File: src/rtl/load_store_unit.sv
// load_store_unit: byte-addressed load/store front end for a word-only data memory.
// Performs byte/half lane extraction with sign/zero extension on loads and
// sub-word stores by read-modify-write. Requests use a valid/ready handshake
// and each one completes with a single-cycle resp_valid pulse.
//
// Ports:
//   clk, rst            clock and asynchronous active-high reset
//   req_valid/ready     request handshake (ready high iff idle)
//   req_write           1 = store, 0 = load
//   req_size            00 byte, 01 half, 10 word, 11 illegal
//   req_signed          loads: sign-extend when set
//   req_addr            byte address
//   req_wdata           store data (low lane used for sub-word stores)
//   resp_valid/err      completion pulse and its error qualifier
//   resp_rdata          last successful load result
//   mem_addr/wdata      word address and write word to the data memory
//   mem_read/write      memory strobes, decoded from state
//   mem_rdata           combinational read data from the memory
module load_store_unit #(
  parameter int unsigned BITSIZE = 32,
  parameter int unsigned MEMSIZE = 64,
  parameter int unsigned ADDR_W  = 32
) (
  input  logic                       clk,
  input  logic                       rst,
  input  logic                       req_valid,
  output logic                       req_ready,
  input  logic                       req_write,
  input  logic [1:0]                 req_size,
  input  logic                       req_signed,
  input  logic [ADDR_W-1:0]          req_addr,
  input  logic [BITSIZE-1:0]         req_wdata,
  output logic                       resp_valid,
  output logic                       resp_err,
  output logic [BITSIZE-1:0]         resp_rdata,
  output logic [$clog2(MEMSIZE)-1:0] mem_addr,
  output logic [BITSIZE-1:0]         mem_wdata,
  output logic                       mem_read,
  output logic                       mem_write,
  input  logic [BITSIZE-1:0]         mem_rdata
);

  localparam int unsigned MemAw = $clog2(MEMSIZE);
  localparam logic [ADDR_W-1:0] AddrLimit = ADDR_W'(4 * MEMSIZE);

  typedef enum logic [1:0] {StIdle, StLoad, StStore, StMerge} state_e;

  state_e               state_q, state_d;
  logic [1:0]           size_q;
  logic [1:0]           lane_q;
  logic                 signed_q;
  logic                 resp_valid_q;
  logic                 resp_err_q;
  logic [BITSIZE-1:0]   rdata_q;
  logic [MemAw-1:0]     mem_addr_q;
  logic [BITSIZE-1:0]   mem_wdata_q;

  logic                 accept;
  logic                 req_err;
  logic [7:0]           load_byte;
  logic [15:0]          load_half;
  logic [BITSIZE-1:0]   load_data;
  logic [BITSIZE-1:0]   merge_data;

  assign accept     = req_valid && (state_q == StIdle);
  assign req_ready  = (state_q == StIdle);
  assign mem_read   = (state_q == StLoad) || (state_q == StMerge);
  assign mem_write  = (state_q == StStore);
  assign resp_valid = resp_valid_q;
  assign resp_err   = resp_err_q;
  assign resp_rdata = rdata_q;
  assign mem_addr   = mem_addr_q;
  assign mem_wdata  = mem_wdata_q;

  // Alignment, size legality and range check on the incoming request.
  always_comb begin
    req_err = 1'b0;
    case (req_size)
      2'b00:   req_err = 1'b0;
      2'b01:   req_err = req_addr[0];
      2'b10:   req_err = |req_addr[1:0];
      default: req_err = 1'b1;
    endcase
    if (req_addr >= AddrLimit) req_err = 1'b1;
  end

  always_comb begin
    state_d = state_q;
    case (state_q)
      StIdle: begin
        if (accept && !req_err) begin
          if (!req_write)              state_d = StLoad;
          else if (req_size == 2'b10)  state_d = StStore;
          else                         state_d = StMerge;
        end
      end
      StLoad:  state_d = StIdle;
      StMerge: state_d = StStore;
      StStore: state_d = StIdle;
      default: state_d = StIdle;
    endcase
  end

  // Little-endian lane extraction and extension for loads.
  always_comb begin
    load_byte = mem_rdata[{lane_q, 3'b000} +: 8];
    load_half = mem_rdata[{lane_q[1], 4'b0000} +: 16];
    case (size_q)
      2'b00:   load_data = {{24{signed_q & load_byte[7]}}, load_byte};
      2'b01:   load_data = {{16{signed_q & load_half[15]}}, load_half};
      default: load_data = mem_rdata;
    endcase
  end

  // Sub-word store: mem_wdata_q still holds the raw store data at this point.
  always_comb begin
    merge_data = mem_rdata;
    if (size_q == 2'b00) merge_data[{lane_q, 3'b000} +: 8] = mem_wdata_q[7:0];
    else                 merge_data[{lane_q[1], 4'b0000} +: 16] = mem_wdata_q[15:0];
  end

  always_ff @(posedge clk or posedge rst) begin
    if (rst) begin
      state_q      <= StIdle;
      size_q       <= 2'b00;
      lane_q       <= 2'b00;
      signed_q     <= 1'b0;
      resp_valid_q <= 1'b0;
      resp_err_q   <= 1'b0;
      rdata_q      <= '0;
      mem_addr_q   <= '0;
      mem_wdata_q  <= '0;
    end else begin
      state_q      <= state_d;
      resp_valid_q <= 1'b0;
      resp_err_q   <= 1'b0;
      case (state_q)
        StIdle: begin
          if (accept) begin
            if (req_err) begin
              resp_valid_q <= 1'b1;
              resp_err_q   <= 1'b1;
            end else begin
              size_q     <= req_size;
              lane_q     <= req_addr[1:0];
              signed_q   <= req_signed;
              mem_addr_q <= req_addr[MemAw+1:2];
              if (req_write) mem_wdata_q <= req_wdata;
            end
          end
        end
        StLoad: begin
          rdata_q      <= load_data;
          resp_valid_q <= 1'b1;
        end
        StMerge: mem_wdata_q <= merge_data;
        StStore: resp_valid_q <= 1'b1;
        default: ;
      endcase
    end
  end

endmodule

File: config.mk
export PLATFORM = ihp-sg13g2
export DESIGN_NAME = load_store_unit
export DESIGN_NICKNAME = d
export VERILOG_FILES = /design/src/rtl/load_store_unit.sv
export SDC_FILE = /design/constraint.sdc
export NUM_CORES = 1
export LEC_CHECK = 0
export BUFFER_PORTS_ARGS = -buffer_cell sg13g2_buf_4
export CORE_ASPECT_RATIO = 1.75
export CORE_MARGIN = 24
export CORE_UTILIZATION = 40
export CTS_CLUSTER_DIAMETER = 100
export DETAILED_ROUTE_END_ITERATION = 7
export PLACE_DENSITY_LB_ADDON = 0.1
export SYNTH_ARGS = -nofsm -noshare
export SYNTH_HDL_FRONTEND = slang
export SYNTH_SLANG_ARGS = --single-unit
export TNS_END_PERCENT = 20
File: constraint.sdc
create_clock -name clk -period 2.66 [get_ports clk]
set_input_delay 0.532 -clock clk [delete_from_list [all_inputs] [get_ports clk]]
set_output_delay 0.532 -clock clk [all_outputs]
set_load 0.02 [all_outputs]
* Word-level counts from Yosys, hierarchy flattened
Cells that the tools add are included.
** Word-level totals
- Flip-flop bits (word level) :: 79
- Bits in latches :: 0
- Bits in writable memories :: 0
- Memory bits (read-only) :: 0
- Input bits :: 103
- Output and inout port bits :: 75
- Word-level logic and storage cells :: 61
- Memories :: 0
** Cells by class
- Add/sub/neg operators :: 2
- Multiply operators :: 0
- Divide/modulo/power cells :: 0
- Order comparisons :: 1
- Equality and inequality tests :: 10
- Shift operators :: 6
- Multiplexer cells :: 18
- Bitwise gates (word level) :: 3
- Reduce and logical (&&, ||, !) cells :: 12
** Operator list (number)
- 32-bit two-way mux :: 4
- 32-bit case mux with 2 select lines :: 2
- 32-bit bitwise mux :: 2
- 32-bit by 9-bit >= comparator with 1-bit output (second input constant) :: 1
- 16-bit by 7-bit variable shift with 32-bit output (first input constant) :: 1
- 8-bit by 7-bit variable shift with 32-bit output (first input constant) :: 1
- 16-bit by 7-bit indexed part select with 32-bit output :: 1
- 32-bit by 6-bit indexed part select with 16-bit output :: 1
- 32-bit by 6-bit indexed part select with 8-bit output :: 1
- 8-bit by 7-bit indexed part select with 32-bit output :: 1
- 5-bit negation with 7-bit output :: 2
- 2-bit by 1-bit equality test with 1-bit output (second input constant) :: 3
- 2-bit equality test (second input constant) :: 3
- 2-bit logical NOT :: 3
- 2-bit by 1-bit inequality test with 1-bit output (second input constant) :: 3
- 2-bit case mux with 3 select lines :: 1
- 1-bit two-way mux :: 5
- 2-bit two-way mux :: 2
- 4-bit AND reduction :: 1
- 2-bit OR reduction :: 2
- 1-bit case mux with 3 select lines :: 1
- 3-bit AND reduction :: 1
- 1-bit bitwise AND :: 2
- 1-bit logical AND :: 2
- other kinds (6) :: 6

* Depth between registers and ports, before layout
Gate-level depths: netlist (run 1).
- Depth after elaboration :: 7
- Depth in mapped cells :: 8
- Depth with buffers taken out :: 5

* Worst setup path after synthesis (run 1)
OpenSTA, ideal clock, no wires.
- Path type :: input port to flip-flop
- From :: input req_addr[8]
- To :: register mem_addr_q[0], in the netlist mem_addr[0]
- Setup time :: 122 ps
- Arrival :: 1547 ps
- Data required time :: 2538 ps
- Slack :: 991 ps
- Stages on the path :: 5
- Path buffers :: 1
- Path through :: nor4_2 -> nand4_1 -> nor4_2 -> buf_8 -> mux2_1
** On the way
- Cells in the longest elaborated chain, start to end :: 4
** RTL lines
- start, declared :: line 31 : input logic [ADDR_W-1:0] req_addr,
- 32-bit by 9-bit >= comparator with 1-bit output :: line 84 : if (req_addr >= AddrLimit) req_err = 1'b1;
- 1-bit two-way mux :: line 84
- 1-bit inverter (no source line)
- 3-bit AND reduction (no source line)
- end signal, assigned :: line 147 : mem_addr_q <= req_addr[MemAw+1:2];
- end, declared :: line 55 : logic [MemAw-1:0] mem_addr_q;
No other way between the ends.
A chain may end at the register's enable or synchronous reset.

* Final worst setup path (run 1)
- From :: input req_addr[28]
- To :: register lane_q[1]
** On the way
- Cells in the longest elaborated chain, start to end :: 4
** RTL lines
- 32-bit by 9-bit >= comparator with 1-bit output :: line 84
- 1-bit two-way mux :: line 84
- 1-bit inverter (no source line)
- 3-bit AND reduction (no source line)
- end signal, assigned :: line 145 : lane_q <= req_addr[1:0];
- end, declared :: line 50 : logic [1:0] lane_q;
No other way between the ends.

==> results_dict.tcl, run 1 <==
set metrics [dict create \
    syn_area_per_cell_um2 17.45 \
    drt_iter0_markers 308 \
    violations "fanout limit" \
    start_kind "input port" \
    setup-tns-final_ps 0 \
    r2r_setup_slack_ps 1050 \
    row_count 48 \
    arrival_ps 1810 \
    final_cells 659 \
    ir_worst_vdd_v 0.002975 \
    cts_max_path_buffers 2 \
    cts_tree "done" \
    synth-seq-cells 79 \
    ant_nets 0 \
    grt_first_pass_wirelength_mm 34.86 \
    avgRoutedWirePerCell_um 36.55 \
    fmax_mhz 606.8 \
    n_tap_cell 0 \
    critPathMaxFanout 8 \
    clkLatencyLatePin_ps 290 \
    grt.overflow.total 0 \
    grt_usage_pct 9.134 \
    postCtsResizedCells 0 \
    antenna_found_initial 0 \
    synth_top_area_share_pct 49.09 \
    synth_seq_area_share_pct 49.09 \
    cts_setup_buffers 0 \
    p_leak_nw 588.6 \
    reg2reg_from "lane_q[1]" \
    wl_metal3_mm 10.99 \
    clock_sinks 79 \
    diodes 0 \
    r2r_end "mem_wdata[23]" \
    dieHeight_um 233.7 \
    hold_viol_final 0 \
    core_um2 19250 \
    power.density_nw_per_um2 273.0 \
    netlist_area_um2 7885 \
    cp-endpoint "lane_q[1]" \
    cts_made_buffers 17 \
    tightest_slew_ps 519.9 \
    fin_crit_ps 1648 \
    drt-total-wl_mm 24.09 \
    status "finished with violations" \
    period_share_pct 61.96 \
    fp.dieArea_um2 36030 \
    synthTopCellsByArea "dfrbpq_1, mux2_1, a22oi_1" \
    viasPerCell 6.208 \
    skew_ps 2.756 \
    firstDrtPassIters 4 \
    layout.nets 763 \
    r2r_cells 6 \
    routabilityCongestion 0.6165 \
    wl_metal4_mm 1.558 \
    criticalPathCategory "in2reg" \
    slowest_delay_ps 310 \
    area_delta_synth_final_pct 42.78 \
    clk_pin_slew_worst_paths_ps 30 \
    ys_types 29 \
    hold_path_class "reg2reg" \
    synth.largest_area_cell "dfrbpq_1" \
    drv_fanout 1 \
    cts-hold-fix-buffers 0 \
    relSlewSlack_pct 79.26 \
    setup_viol 0 \
    dpl.cell_count 641 \
    start_util_pct 40.97 \
    drive_above_1_share_pct 31.56 \
    die_x_um 154.1 \
    worstPathCellList "buf_4, nor4_2, nand4_1, nor4_2, buf_1, buf_1, nand2_1, o21ai_1" \
    htreeDepth 4 \
    slew_viol_final 0 \
    startpoint "req_addr[28]" \
    hpwl_mm 20.55 \
    drc_errors 0 \
    synth_flop_cell "dfrbpq_1" \
    grt_pass1_vias 4337 \
    wl_metal2_mm 11.54 \
    yosys-top-cells-count "dfrbpq_1, mux2_1, nand2_1" \
    place_ws_ps 701.9 \
    yosysMostFrequentCell "dfrbpq_1" \
    grt_max_degree 17 \
    crit_required_ps 2830 \
    synthesis.nets 555 \
    yosys_warnings 1 \
    drv_cap 0 \
    hold_path_depth 2 \
    cts_root_buf "buf_8" \
    synthCells 452 \
    ios 178 \
    endpoint_kind "flip-flop" \
    slowest_stage "nor4_2" \
    power.total_mw 3.074 \
    rsz0062_at_grt "false" \
    vias 4091 \
    portBuffers 177 \
    worst_slack_ps 1012 \
]
-- sequential cells by signal, summed over array words and instances, names as in the netlist --
register	count
resp_valid	1
state_q	2
signed_q	1
size_q	2
lane_q	2
resp_err	1
resp_rdata	32
mem_addr	6
mem_wdata	32
-- per-stage QoR --
stage / utilization, % / hold slack, ps / instance area, um^2
final: 58.49 / 287.2 / 11260
after global routing: 58.49 / 299.7 / 11260
after CTS: 58.49 / 290.0 / 11260
after detailed placement: 54.57 / 282.2 / 10500
after global placement: 54.57 / 278.7 / 10500
after floorplan: - / 308.1 / 7885
-- layout by cell type (no fill, tap or decap), types with 2 or more instances in the layout --
cell,netlist,layout
or2_1,2,2
a21oi_1,13,13
nand2b_1,6,6
nand3_1,22,22
a22oi_1,38,38
nand2_1,54,54
nand3b_1,2,2
and3_1,2,2
buf_1,30,49
a221oi_1,16,16
nand4_1,2,2
o21ai_1,36,36
nor4_1,2,2
inv_1,37,38
buf_16,0,16
nor3_1,3,3
mux2_2,5,5
a21o_1,2,2
nor2b_1,4,4
buf_4,2,177
and2_1,8,8
mux2_1,60,60
nor4_2,7,7
nor2_1,11,11
dfrbpq_1,79,79
-- kinds of logic after synthesis --
logic type | count (synthesis) | share of synthesized area, %
AND/OR/NAND/NOR | 127 | 14.66
AO/OA/AOI/OAI | 105 | 14.14
flip-flops | 79 | 49.09
buffers and inverters | 75 | 6.559
multiplexers | 66 | 15.56
-- layer usage --
layer | vias to the layer above | GRT usage, % | part of all wire (%)
Metal3 | 132 | 14.21 | 46
Metal5 | - | 0 | 0
Metal1 | 2083 | - | -
Metal4 | 0 | 0.5292 | 6.5
Metal2 | 1876 | 22.80 | 48
-- worst min-delay path by stage --
stage                   from       endpoint
2_1_floorplan       signed_q       signed_q
3_3_place_gp   resp_rdata[1]  resp_rdata[1]
3_5_place_dp   resp_rdata[2]  resp_rdata[2]
4_1_cts        resp_rdata[2]  resp_rdata[2]
5_1_grt        resp_rdata[2]  resp_rdata[2]
6_report       resp_rdata[2]  resp_rdata[2]
-- worst max-delay path, delay by kind of cell --
kind,cells,cell delay (ps)
buffers and inverters,3,490
and+or+nand+nor,4,760
AOI/OAI and AO/OA,1,40
-- final cells by class --
| cell class | count | area, um^2 |
|---|---|---|
| Timing Repair Buffer | 227 | 2934 |
| Fill cell | 1043 | 7989 |
| Sequential cell | 79 | 3870 |
| Clock inverter | 1 | 5.443 |
| Clock buffer | 17 | 749.3 |
| Multi-Input combinational cell | 298 | 3498 |
| Inverter | 37 | 201.4 |
-- power by group --
part / total (mW) / internal (mW) / switching, mW
Clock: 1.29 / 0.900 / 0.389
Combinational: 0.206 / 0.117 / 0.0887
Sequential: 1.58 / 1.57 / 0.00764
(Power assumes the default switching activity.)
==> inputs of run 2 (changes only) <==
clock period = 1.4 ns   (was 2.66 ns; I/O delays follow)
==> run 2 against run 1 <==
  * The flow still finishes with violations (fanout limit)
  * Routed wire length grew 0.20%
  * Cell area grew 2.2%
  * Register-to-register slack lost 960 ps
  * Hold slack lost 130 ps
  * Global-route usage is essentially flat
  * First-iteration DRC count shrank 4.2%
  * Count of clock-buffer cells in the layout is the same
  * Final cell count grew 2.4%
  * Largest cell class unchanged
  * Sequential share of layout area shrank 0.73 points
  * Largest power group unchanged
  * Die area is the same
  * Power grew 90%
  * Critical path type is now reg2reg
==> results_dict.tcl, run 2 (synthesized netlist as in run 1, its figures left out) <==
set metrics [dict create \
    clkLatencyLatePin_ps 300 \
    diodes 0 \
    hold_viol_final 0 \
    antenna_found_initial 0 \
    criticalPathCategory "reg2reg" \
    fmax_mhz 762.2 \
    portBuffers 177 \
    ir_worst_vdd_v 0.006315 \
    fin_util_pct 59.76 \
    crit_required_ps 1570 \
    hpwl_mm 20.69 \
    core_um2 19250 \
    drt-total-wl_mm 24.14 \
    drv_cap 0 \
    pwr-share-comb_pct 6.8 \
    arrival_ps 1490 \
    postCtsResizedCells 0 \
    status "finished with violations" \
    ant_nets 0 \
    power_frac_seq_pct 51.5 \
    r2r_cells 7 \
    endpoint_kind "flip-flop" \
    start_kind "flip-flop" \
    relSlewSlack_pct 81.07 \
    grt.overflow.total 0 \
    clock_sinks 79 \
    cts_root_buf "buf_8" \
    drt_iter0_markers 295 \
    hold_path_class "in2reg" \
    final_common_cell "buf_4" \
    worst_slack_ps 87.94 \
    avgRoutedWirePerCell_um 35.76 \
    ios 178 \
    cts_tree "done" \
    period_share_pct 93.72 \
    htreeDepth 4 \
    slew_viol_final 0 \
    skew_ps 9.492 \
    cts-hold-fix-buffers 0 \
    grt_max_degree 17 \
    violations "fanout limit" \
    drive_above_1_share_pct 33.93 \
    tightest_slew_ps 474.7 \
    layout.nets 779 \
    start_util_pct 40.97 \
    whs_ps 157.3 \
    fin_crit_ps 1312 \
    swShare_pct 15.54 \
    critPathMaxFanout 6 \
    cts_made_buffers 17 \
    n_tap_cell 0 \
    area_delta_synth_final_pct 45.86 \
    clk_pin_slew_worst_paths_ps 30 \
    die_x_um 154.1 \
    firstDrtPassIters 5 \
    viasPerCell 6.284 \
    p_switching_mw 0.9054 \
    place_ws_ps -143.8 \
    power_frac_clock_pct 41.7 \
    setup_viol 0 \
    drv_fanout 1 \
    hold_path_depth 3 \
    grt_usage_pct 9.156 \
    rsz0062_at_grt "false" \
    cts_max_path_buffers 2 \
    grt_pass1_vias 4387 \
    fp.dieArea_um2 36030 \
    row_count 48 \
    routabilityCongestion 0.6078 \
    p_leak_nw 582.2 \
    layout_common_cells "buf_4, dfrbpq_1, mux2_1" \
    grt_first_pass_wirelength_mm 34.90 \
    power.density_nw_per_um2 506.6 \
    drc_errors 0 \
    r2r_setup_slack_ps 90 \
    cts_setup_buffers 0 \
    vias 4242 \
    intPower_mw 4.921 \
    fillers 1017 \
    dieHeight_um 233.7 \
]
==> run 2: power groups by stage <==
stage               Sequential [mW]  Clock (mW)  Combinational [mW]
floorplan                      3.04           0              0.0941
detailed placement             3.03           0               0.399
global route                   3.00        2.56               0.426
CTS                            3.00        2.47               0.400
global placement               3.02           0               0.393
finish                         3.00        2.43               0.396
==> run 2: worst paths after layout <==
kind | endpoint | from
worst max-delay path | mem_wdata[27] | state_q[0]
worst min-delay path | lane_q[1] | req_addr[1]
worst max register to register | mem_wdata[27] | state_q[0]
worst min register to register | resp_rdata[10] | resp_rdata[10]
max in group asynchronous | resp_rdata[22] | rst
min in group asynchronous | resp_rdata[14] | rst
==> run 2: area by class of cell <==
class	count	area, um^2	share of cell area, %
clock buffers	17	749.3	6.515
clock inverters	1	5.443	0.04733
inverters	37	203.2	1.767
multi-input cells	298	3498	30.41
flip-flops and latches	79	3870	33.65
repair buffers	243	3175	27.61
==> run 2: metal layers <==
| layer | wire, um | up-vias | GRT usage [%] | share of wire (%) |
|---|---|---|---|---|
| Metal5 | 2 | - | 0 | 0.0083 |
| Metal4 | 1059 | 2 | 0.3276 | 4.4 |
| Metal3 | 10950 | 139 | 14.49 | 45 |
| Metal2 | 12130 | 1979 | 22.74 | 50 |
| Metal1 | - | 2122 | - | - |
==> run 2: stage by stage <==
| step | total power [mW] | area, um^2 | cells | setup TNS (ps) |
|---|---|---|---|---|
| 5_1_grt | 5.984 | 11500 | 675 | 0 |
| 2_1_floorplan | 3.137 | 7887 | 452 | -50.01 |
| 6_report | 5.827 | 11500 | 675 | 0 |
| 3_5_place_dp | 3.425 | 10750 | 657 | -3563 |
| 4_1_cts | 5.874 | 11500 | 675 | 0 |
| 3_3_place_gp | 3.417 | 10750 | 657 | -829.9 |
==> run 2: critical path: stages (launching register included) <==
cell and delay (ps):
dfrbpq_1 220, nor2_1 200, nand3_1 170, nor4_2 190
nor2_1 80, buf_4 100, buf_1 100, mux2_1 140
==> inputs of run 3 (changes only) <==
CELL_PAD_IN_SITES_DETAIL_PLACEMENT = 0   (was default)
CELL_PAD_IN_SITES_GLOBAL_PLACEMENT = 2   (was default)
CORE_UTILIZATION = 29   (was 40)
GPL_TIMING_DRIVEN = 0   (was default)
==> run 3 against run 2 <==
  * The flow still finishes with violations (fanout limit)
  * Power is 1.1% higher
  * Register-to-register slack hardly changed
  * Setup slack worse by 18 ps
  * Clock power is 2% higher
  * Largest cell class unchanged
  * Highest routed layer unchanged
==> results_dict.tcl, run 3 (synthesized netlist as in run 1, its figures left out) <==
set metrics [dict create \
    r2r_end "resp_rdata[2]" \
    drc_errors 0 \
    grt_usage_pct 8.388 \
    portBuffers 177 \
    routabilityCongestion 0.5772 \
    grt.overflow.total 0 \
    cts_max_path_buffers 2 \
    endpoint_kind "flip-flop" \
    worstPathCellList "buf_4, nor4_2, nand4_1, buf_1, nor4_2, buf_1, nand2b_1, buf_4, mux2_1" \
    clk_pin_slew_worst_paths_ps 30 \
    fp.dieArea_um2 45950 \
    wl_metal4_um 798 \
    vias 4332 \
    row_count 57 \
    dpl.cell_count 668 \
    rsz0062_at_grt "true" \
    setup-tns-final_ps 0 \
    ant_nets 0 \
    slew_viol_final 0 \
    startpoint "req_addr[8]" \
    period_share_pct 95.00 \
    top_layer_used "Metal5" \
    grt_pass1_vias 4624 \
    cts_root_buf "buf_8" \
    drt_iter0_markers 243 \
    viasPerCell 6.215 \
    grt_max_degree 17 \
    reg2reg_from "lane_q[0]" \
    hold_viol_final 0 \
    dieHeight_um 266.1 \
    r2r_cells 7 \
    crit_required_ps 1570 \
    cp-endpoint "mem_wdata[14]" \
    die_x_um 172.7 \
    cts_made_buffers 17 \
    n_tap_cell 0 \
    power.density_nw_per_um2 503.2 \
    ios 178 \
    wl_metal2_mm 15.07 \
    final_cells 697 \
    avgRoutedWirePerCell_um 40.97 \
    relSlewSlack_pct 88.90 \
    status "finished with violations" \
    setup_viol 0 \
    wl_metal3_mm 12.66 \
    fin_crit_ps 1330 \
    drt-total-wl_mm 28.55 \
    hpwl_mm 23.97 \
    final_common_cell "buf_4" \
    ir_worst_vdd_v 0.01043 \
    area_delta_synth_final_pct 48.48 \
    slowest_delay_ps 200 \
    firstDrtPassIters 4 \
    fmax_mhz 751.9 \
    hold_path_class "in2reg" \
    cts_tree "done" \
    critPathMaxFanout 8 \
    drv_cap 0 \
    criticalPathCategory "in2reg" \
    tightest_slew_ps 278.4 \
    p_leak_nw 1036 \
    htreeDepth 4 \
    core_um2 26790 \
    grt_first_pass_wirelength_mm 39.68 \
    antenna_found_initial 0 \
    arrival_ps 1500 \
    drive_above_1_share_pct 35.29 \
    violations "fanout limit" \
    layout.nets 801 \
    drv_fanout 1 \
    layout_common_cells "buf_4, dfrbpq_1, mux2_1, buf_1, nand2_1" \
    clock_sinks 79 \
    start_kind "input port" \
    r2r_setup_slack_ps 80 \
    clkLatencyLatePin_ps 300 \
    skew_ps 8.386 \
    start_util_pct 29.44 \
    diodes 0 \
    slowest_stage "nor4_2" \
]
[run 3: cell count changes in the layout (fill, tap and decap cells not counted), sizes merged]
cell,before,now
buf,260,282
[run 3: worst min-delay path by stage]
stage,startpoint,endpoint,slack (ps),cells after the start
after global placement,resp_rdata[10],resp_rdata[10],280,2
after global routing,mem_rdata[18],resp_rdata[18],130,3
after CTS,mem_rdata[18],resp_rdata[18],130,3
after floorplan,signed_q,signed_q,310,1
final,req_addr[0],lane_q[0],160,3
after detailed placement,resp_rdata[8],resp_rdata[8],280,2
[run 3: layer usage]
layer,vias up,GRT usage [%]
Metal1,2169,-
Metal2,2042,21.06
Metal3,117,13.06
Metal4,4,0.2635
Metal5,-,0
[run 3: timing repair]
item | 4_1_cts | 5_1_grt
setup buffers | 9 | 4
endpoints found under the setup margin | 49 | 64
hold buffers | 0 | 0
pin swaps | 7 | 7
gates resized for setup | 17 | 19
hold endpoints to repair | 0 | 0
[run 3: area by class of cell]
class	instances	area (um^2)
clock inverters	1	5.443
inverters	37	203.2
flip-flops and latches	79	3877
clock buffers	17	749.3
plain buffers	36	328.4
fillers	1644	15080
multi-input cells	298	3524
repair buffers	229	3021
[run 3: stage by stage]
step | utilization, % | setup slack, ps | power, mW | area (um^2) | hold WS (ps)
5_1_grt | 43.71 | -6.852 | 6.052 | 11710 | 132.0
2_1_floorplan | - | -16.79 | 3.137 | 7887 | 308.1
4_1_cts | 43.39 | -15.06 | 5.937 | 11620 | 129.0
3_3_place_gp | 39.04 | -331.1 | 3.423 | 10460 | 280.2
3_5_place_dp | 40.09 | -578.2 | 3.434 | 10740 | 280.4
6_report | 43.71 | 70.04 | 5.892 | 11710 | 155.0
[run 3: where the power goes]
group,internal [mW],switching [mW]
registers,2.99,0.0156
logic,0.223,0.183
clock network,1.71,0.774
[run 3: critical path, delay by kind of cell]
family	cells	cell delay, ps
AND/OR/NAND/NOR	4	600
buffers and inverters	4	450
multiplexers	1	180
